<file path="src/rtl/instruction_encoder_pkg.sv">
// instruction_encoder_pkg: shared RV32I instruction set, encoding formats, opcode/funct fields and fixed words.
package instruction_encoder_pkg;

    typedef struct packed {
        logic LUI, AUIPC, JAL, JALR;
        logic BEQ, BNE, BLT, BGE, BLTU, BGEU;
        logic LB, LH, LW, LBU, LHU;
        logic SB, SH, SW;
        logic ADDI, SLTI, SLTIU, XORI, ORI, ANDI, SLLI, SRLI, SRAI;
        logic ADD, SUB, SLL, SLT, SLTU, XOR, SRL, SRA, OR, AND;
        logic FENCE, FENCE_TSO, PAUSE, ECALL, EBREAK;
    } InstructionSet;

    localparam int NUM_OPS = $bits(InstructionSet);

    typedef enum logic [3:0] {
        ENC_R, ENC_I, ENC_SH, ENC_S, ENC_B, ENC_U, ENC_J, ENC_FENCE, ENC_FIXED
    } EncodingType;

    localparam logic [6:0] OPC_LUI     = 7'b0110111;
    localparam logic [6:0] OPC_AUIPC   = 7'b0010111;
    localparam logic [6:0] OPC_JAL     = 7'b1101111;
    localparam logic [6:0] OPC_JALR    = 7'b1100111;
    localparam logic [6:0] OPC_BRANCH  = 7'b1100011;
    localparam logic [6:0] OPC_LOAD    = 7'b0000011;
    localparam logic [6:0] OPC_STORE   = 7'b0100011;
    localparam logic [6:0] OPC_OP_IMM  = 7'b0010011;
    localparam logic [6:0] OPC_OP      = 7'b0110011;
    localparam logic [6:0] OPC_MISC    = 7'b0001111;

    localparam logic [2:0] F3_ADD = 3'd0, F3_SLL = 3'd1, F3_SLT = 3'd2, F3_SLTU = 3'd3;
    localparam logic [2:0] F3_XOR = 3'd4, F3_SR  = 3'd5, F3_OR  = 3'd6, F3_AND  = 3'd7;
    localparam logic [2:0] F3_BEQ = 3'd0, F3_BNE = 3'd1, F3_BLT = 3'd4, F3_BGE  = 3'd5;
    localparam logic [2:0] F3_BLTU = 3'd6, F3_BGEU = 3'd7;
    localparam logic [2:0] F3_B = 3'd0, F3_H = 3'd1, F3_W = 3'd2, F3_BU = 3'd4, F3_HU = 3'd5;

    localparam logic [6:0] F7_BASE = 7'b0000000;
    localparam logic [6:0] F7_ALT  = 7'b0100000;

    localparam logic [31:0] WORD_FENCE_TSO = 32'h8330000F;
    localparam logic [31:0] WORD_PAUSE     = 32'h0100000F;
    localparam logic [31:0] WORD_ECALL     = 32'h00000073;
    localparam logic [31:0] WORD_EBREAK    = 32'h00100073;

    typedef struct packed {
        EncodingType fmt;
        logic [31:0] base;
    } op_info_t;

    function automatic op_info_t mk(EncodingType f, logic [6:0] opc, logic [2:0] f3, logic [6:0] f7);
        return '{f, {f7, 10'b0, f3, 5'b0, opc}};
    endfunction

    function automatic op_info_t fixed_word(logic [31:0] w);
        return '{ENC_FIXED, w};
    endfunction

    function automatic logic fits_signed(logic [31:0] v, int n);
        logic [31:0] s;
        s = 32'($signed(v) >>> (n - 1));
        return (s == '0) || (s == '1);
    endfunction

    // Entry k describes the k-th field of InstructionSet (first field is the MSB).
    localparam op_info_t OP_TABLE [NUM_OPS] = '{
        mk(ENC_U, OPC_LUI, 3'd0, F7_BASE), mk(ENC_U, OPC_AUIPC, 3'd0, F7_BASE),
        mk(ENC_J, OPC_JAL, 3'd0, F7_BASE), mk(ENC_I, OPC_JALR, 3'd0, F7_BASE),
        mk(ENC_B, OPC_BRANCH, F3_BEQ, F7_BASE), mk(ENC_B, OPC_BRANCH, F3_BNE, F7_BASE),
        mk(ENC_B, OPC_BRANCH, F3_BLT, F7_BASE), mk(ENC_B, OPC_BRANCH, F3_BGE, F7_BASE),
        mk(ENC_B, OPC_BRANCH, F3_BLTU, F7_BASE), mk(ENC_B, OPC_BRANCH, F3_BGEU, F7_BASE),
        mk(ENC_I, OPC_LOAD, F3_B, F7_BASE), mk(ENC_I, OPC_LOAD, F3_H, F7_BASE),
        mk(ENC_I, OPC_LOAD, F3_W, F7_BASE), mk(ENC_I, OPC_LOAD, F3_BU, F7_BASE),
        mk(ENC_I, OPC_LOAD, F3_HU, F7_BASE),
        mk(ENC_S, OPC_STORE, F3_B, F7_BASE), mk(ENC_S, OPC_STORE, F3_H, F7_BASE),
        mk(ENC_S, OPC_STORE, F3_W, F7_BASE),
        mk(ENC_I, OPC_OP_IMM, F3_ADD, F7_BASE), mk(ENC_I, OPC_OP_IMM, F3_SLT, F7_BASE),
        mk(ENC_I, OPC_OP_IMM, F3_SLTU, F7_BASE), mk(ENC_I, OPC_OP_IMM, F3_XOR, F7_BASE),
        mk(ENC_I, OPC_OP_IMM, F3_OR, F7_BASE), mk(ENC_I, OPC_OP_IMM, F3_AND, F7_BASE),
        mk(ENC_SH, OPC_OP_IMM, F3_SLL, F7_BASE), mk(ENC_SH, OPC_OP_IMM, F3_SR, F7_BASE),
        mk(ENC_SH, OPC_OP_IMM, F3_SR, F7_ALT),
        mk(ENC_R, OPC_OP, F3_ADD, F7_BASE), mk(ENC_R, OPC_OP, F3_ADD, F7_ALT),
        mk(ENC_R, OPC_OP, F3_SLL, F7_BASE), mk(ENC_R, OPC_OP, F3_SLT, F7_BASE),
        mk(ENC_R, OPC_OP, F3_SLTU, F7_BASE), mk(ENC_R, OPC_OP, F3_XOR, F7_BASE),
        mk(ENC_R, OPC_OP, F3_SR, F7_BASE), mk(ENC_R, OPC_OP, F3_SR, F7_ALT),
        mk(ENC_R, OPC_OP, F3_OR, F7_BASE), mk(ENC_R, OPC_OP, F3_AND, F7_BASE),
        mk(ENC_FENCE, OPC_MISC, 3'd0, F7_BASE),
        fixed_word(WORD_FENCE_TSO), fixed_word(WORD_PAUSE),
        fixed_word(WORD_ECALL), fixed_word(WORD_EBREAK)
    };

endpackage

</file>
<file path="src/rtl/instruction_encoder_immediate_pack.sv">
// immediate_pack: scatters a decoder-convention immediate into the bit positions of its format.
import instruction_encoder_pkg::*;

module immediate_pack (
    input  EncodingType fmt_i,
    input  logic [31:0] imm_i,
    output logic [31:0] field_o
);
    always_comb begin
        field_o = '0;
        case (fmt_i)
            ENC_I, ENC_FENCE: field_o = {imm_i[11:0], 20'b0};
            ENC_SH:           field_o = {7'b0, imm_i[4:0], 20'b0};
            ENC_S:            field_o = {imm_i[11:5], 13'b0, imm_i[4:0], 7'b0};
            ENC_B:            field_o = {imm_i[12], imm_i[10:5], 13'b0, imm_i[4:1], imm_i[11], 7'b0};
            ENC_U:            field_o = {imm_i[31:12], 12'b0};
            ENC_J:            field_o = {imm_i[20], imm_i[10:1], imm_i[11], imm_i[19:12], 12'b0};
            default:          field_o = '0;
        endcase
    end
endmodule

</file>
<file path="src/rtl/instruction_encoder.sv">
// instruction_encoder: packs one-hot op + fields into RV32I words behind a 2-entry FIFO.
// Define ENCODER_RANGE_CHECK_EN to flag unrepresentable immediates as errors.
import instruction_encoder_pkg::*;

module instruction_encoder (
    input  logic          clk,
    input  logic          reset,
    input  logic          in_valid,
    output logic          in_ready,
    input  InstructionSet op,
    input  logic [4:0]    rd,
    input  logic [4:0]    rs1,
    input  logic [4:0]    rs2,
    input  logic [31:0]   imm,
    output logic          out_valid,
    input  logic          out_ready,
    output logic [31:0]   inst,
    output logic          err
);
    logic [NUM_OPS-1:0] op_v;
    op_info_t           info;
    logic [31:0]        imm_bits, enc_word, word;
    logic               one_hot, range_bad, err_w, use_rd, use_rs1, use_rs2, push, pop;
    logic [32:0]        mem_q [2];
    logic               head_q, tail_q;
    logic [1:0]         count_q, count_d;

    assign op_v    = op;
    assign one_hot = (op_v != '0) && ((op_v & (op_v - NUM_OPS'(1))) == '0);

    always_comb begin
        info = '{ENC_FIXED, 32'h0};
        for (int k = 0; k < NUM_OPS; k++)
            if (op_v[NUM_OPS-1-k]) info = OP_TABLE[k];
    end

    immediate_pack u_pack (
        .fmt_i   (info.fmt),
        .imm_i   (imm),
        .field_o (imm_bits)
    );

    assign use_rd  = info.fmt inside {ENC_R, ENC_I, ENC_SH, ENC_U, ENC_J, ENC_FENCE};
    assign use_rs1 = info.fmt inside {ENC_R, ENC_I, ENC_SH, ENC_S, ENC_B, ENC_FENCE};
    assign use_rs2 = info.fmt inside {ENC_R, ENC_S, ENC_B};
    assign enc_word = info.base | imm_bits
                    | ({12'b0, rs1, 15'b0} & {32{use_rs1}})
                    | ({7'b0, rs2, 20'b0} & {32{use_rs2}})
                    | ({20'b0, rd, 7'b0} & {32{use_rd}});

`ifdef ENCODER_RANGE_CHECK_EN
    always_comb begin
        range_bad = 1'b0;
        case (info.fmt)
            ENC_I, ENC_S: range_bad = !fits_signed(imm, 12);
            ENC_B:        range_bad = !fits_signed(imm, 13) || imm[0];
            ENC_J:        range_bad = !fits_signed(imm, 21) || imm[0];
            ENC_U:        range_bad = |imm[11:0];
            ENC_SH:       range_bad = |imm[31:5];
            default:      range_bad = 1'b0;
        endcase
    end
`else
    assign range_bad = 1'b0;
`endif

    assign err_w = !one_hot || range_bad;
    assign word  = err_w ? 32'h0 : enc_word;

    // Full blocks new input even when a pop happens in the same cycle.
    assign in_ready  = count_q != 2'd2;
    assign out_valid = count_q != 2'd0;
    assign push      = in_valid && in_ready;
    assign pop       = out_valid && out_ready;
    assign count_d   = count_q + 2'(push) - 2'(pop);
    assign {err, inst} = out_valid ? mem_q[head_q] : 33'h0;

    always_ff @(posedge clk) begin
        if (reset) begin
            head_q  <= 1'b0;
            tail_q  <= 1'b0;
            count_q <= 2'd0;
        end else begin
            if (push) begin
                mem_q[tail_q] <= {err_w, word};
                tail_q        <= ~tail_q;
            end
            if (pop) head_q <= ~head_q;
            count_q <= count_d;
        end
    end
endmodule
</file>
<file path="config.mk">
export PLATFORM = asap7
export DESIGN_NAME = instruction_encoder
export DESIGN_NICKNAME = d
export VERILOG_FILES = /design/src/rtl/instruction_encoder_pkg.sv /design/src/rtl/instruction_encoder_immediate_pack.sv /design/src/rtl/instruction_encoder.sv
export SDC_FILE = /design/constraint.sdc
export NUM_CORES = 1
export LEC_CHECK = 0
export BUFFER_PORTS_ARGS = -buffer_cell BUFx2_ASAP7_75t_R
export CAP_MARGIN = 20
export CORE_MARGIN = 2.5
export CORE_UTILIZATION = 55
export CORNER = WC
export CTS_CLUSTER_DIAMETER = 20
export CTS_CLUSTER_SIZE = 40
export DETAILED_ROUTE_END_ITERATION = 6
export MAX_ROUTING_LAYER = M5
export PLACE_DENSITY = 0.81
export SLEW_MARGIN = 20
export SYNTH_ARGS = -nofsm -noshare
export SYNTH_HDL_FRONTEND = slang
export SYNTH_HIERARCHICAL = 1
export SYNTH_MINIMUM_KEEP_SIZE = 0
export SYNTH_SLANG_ARGS = --single-unit
</file>
<file path="constraint.sdc">
# times in ps, capacitances in fF
create_clock -name clk -period 1100 [get_ports clk]
set_input_delay 275 -clock clk [delete_from_list [all_inputs] [get_ports clk]]
set_output_delay 275 -clock clk [all_outputs]
set_load 5 [all_outputs]
</file>
==> results.md <==
* Status: completed
* Worst-margin pin slew at 218.0 ps
* Final Cycle Share at 80.77%
* Final WS setup at about 210 ps
* ANT nets after route at 0
* RR Startpoint: count_q[0]$_SDFF_PP0_
* Rows at 44
* Synth Instances at a little over 700
* Final Skew at ~5 ps
* Maximum buffer depth of the clock tree at 2
* GR Overflow Total at 0
* Warnings, synthesis at 33
* Crit path DAT at 971 ps
* Core Util, Final at 62.50%
* Leak pwr at between 1000 and 1500 nW
* CP cell instances: BUFx2, OR4x1, OR4x1, OR3x1, AND2x2, NOR2x1, INVx2, OR3x1, AND4x1, AO21x2, AO21x1, AND2x2, AO22x2
* Fraction of layout cells with a size suffix above 1 at roughly 45%
* DRT iter0 DRCs at roughly 200
* Fmax at around 1100 MHz
* Fill count at 772
* Via count at between 6,000 and 7,000
* Routed len/inst at about 2.5 um
* Min Hold Slack at a little under 100 ps
* Placed cell count at 860
* Die ar. at between 200 and 300 sq um
* Endpoint class of the critical path: register
* Critical Path Source: op[14]
* Register Area at slightly above 20 sq um
* Critical Path Source Type: primary input
* Slew headroom at 31.88%
* Power density cells at 1448 nW/um^2
* Clock sinks at between 60 and 70
* Area of the core at roughly 140 sq um
* Ant diodes at 0
* Worst Path Required at approximately 1200 ps
* Post-DP HPWL at about 1800 um
* R2R Path End: mem_q[0][19]$_DFFE_PP_
* Clock Latency Late Sink at 90 ps
* Largest net degree at the start of global routing at 39
* Initial Util at between 50% and 60%
* Htree depth at 3
* CTS Hold Bufs at 0
* Routability congestion estimate at between 0.6 and 0.7
* HP Class: reg2reg
* Post-CTS sizing at 0
* Vias in the first global route at around 6,300
* Worst Path Max Fanout at 13
* Slew Limit Fails at 0
* Final setup viols at 0
* Die Wd at approximately 17 um
* I/O Buffers at 127
* Setup TNS at 0 ps
* GRT Overall Usage at 10.90%
* Max Cap Viol at 0
* Setup Fix Bufs, Post-CTS at 0
* Placement Cell Area at 88.78 sq um
* Syn-to-layout area delta at 9.535%
* CTS Root Buffer Type: BUFx4
* Final Non-Filler Cells at between 800 and 900
* Final Hold Fails at 0
* Worst reg-to-reg path cell count at 7
* DIE HEIGHT at roughly 17 um
* Post-Syn Area at 82.73 sq um
* DRC errors left at 0
* CTS tree: built
* Setup WS pre-CTS at about 120 ps
* Peak VDD IR at about 0.6 mV
* Reg clk slew, reported paths at roughly 34 ps
* Multi-input logic area at 51.88 sq um
* Hold Path Origin: mem_q[1][29]$_DFFE_PP_
* RSZ-0062 raised after global routing: false
* Fin nets at about 900
* Final Cell Area at approximately 91 sq um
* First-pass GRT wire length at roughly 3300 um
* Top Ports at between 100 and 150
* Routed WL at about 2200 um
* Min Tclk post-route at ~890 ps
* Initial DRT Pass Iterations at 3
* R2r setup slk at 513 ps
* CP endpoint: mem_q[0][30]$_DFFE_PP_
* Total power at 131.2 uW
* Cts bufs inserted at 9
* Setup CP Type: in2reg
* Crit-path max cell delay at 119 ps
* Syn Area/Cell at roughly 0.12 sq um
* CP max stage cell: OR4x1
* Via density at around 7.8
state kept, by name, indices dropped and copies added (netlist names), named ones only:
name and cells:
count_q 2, head_q 1, mem_q 64, tail_q 1
cell type report:
cell class / instances / share of cell area, %
tap: 88 / 2.832
multi-input combinational: 472 / 57.25
sequential: 69 / 22.24
timing repair buffer: 134 / 10.88
clock inverter: 2 / 0.1609
clock buffer: 14 / 1.850
tie: 5 / 0.2414
inverter: 92 / 4.553
routing by layer:
metal	global-route usage [%]	wire, um	up-vias
M3	17.58	1062	498
M1	-	-	2649
M7	-	0	-
M2	16.13	690	3545
M4	3.251	273	106
M6	-	0	0
M5	3.678	134	0
report_power, final:
part / leakage [nW] / switching (mW) / internal [mW] / total, mW
sequential: 176 / 0.00116 / 0.0588 / 0.0601
combinational: 964 / 0.0160 / 0.0118 / 0.0287
clock: 31.6 / 0.0201 / 0.0224 / 0.0424
total: 1170 / 0.0372 / 0.0929 / 0.131
worst max-delay path, delay by kind of cell:
family	cells	cell delay (ps)
AOI/OAI and AO/OA	3	112
buffers and inverters	2	69
and+or+nand+nor	8	510
worst min path at each step:
stage / end / slack [ps] / depth (start not counted)
5_1_grt: mem_q[1][2]$_DFFE_PP_ / 102 / 2
3_3_place_gp: mem_q[1][32]$_DFFE_PP_ / 97 / 2
6_report: mem_q[1][29]$_DFFE_PP_ / 98 / 2
2_1_floorplan: mem_q[1][32]$_DFFE_PP_ / 95 / 2
3_5_place_dp: mem_q[1][7]$_DFFE_PP_ / 98 / 2
4_1_cts: mem_q[1][2]$_DFFE_PP_ / 99 / 2
cell usage in the layout (no fill, tap or decap), types with 11 or more instances in the layout:
cell      count
BUFx2       134
INVx1        87
DFFHQNx1     68
AND2x2       53
AO21x1       47
OR3x1        40
OA211x2      40
NAND2x1      35
NOR2x1       30
OA21x2       26
AO22x1       26
OR2x2        24
AO22x2       24
OR4x1        22
AO31x2       19
OR5x1        12
AND3x1       12
AND4x1       11
No activity file was read; power rests on OpenSTA's default activity.
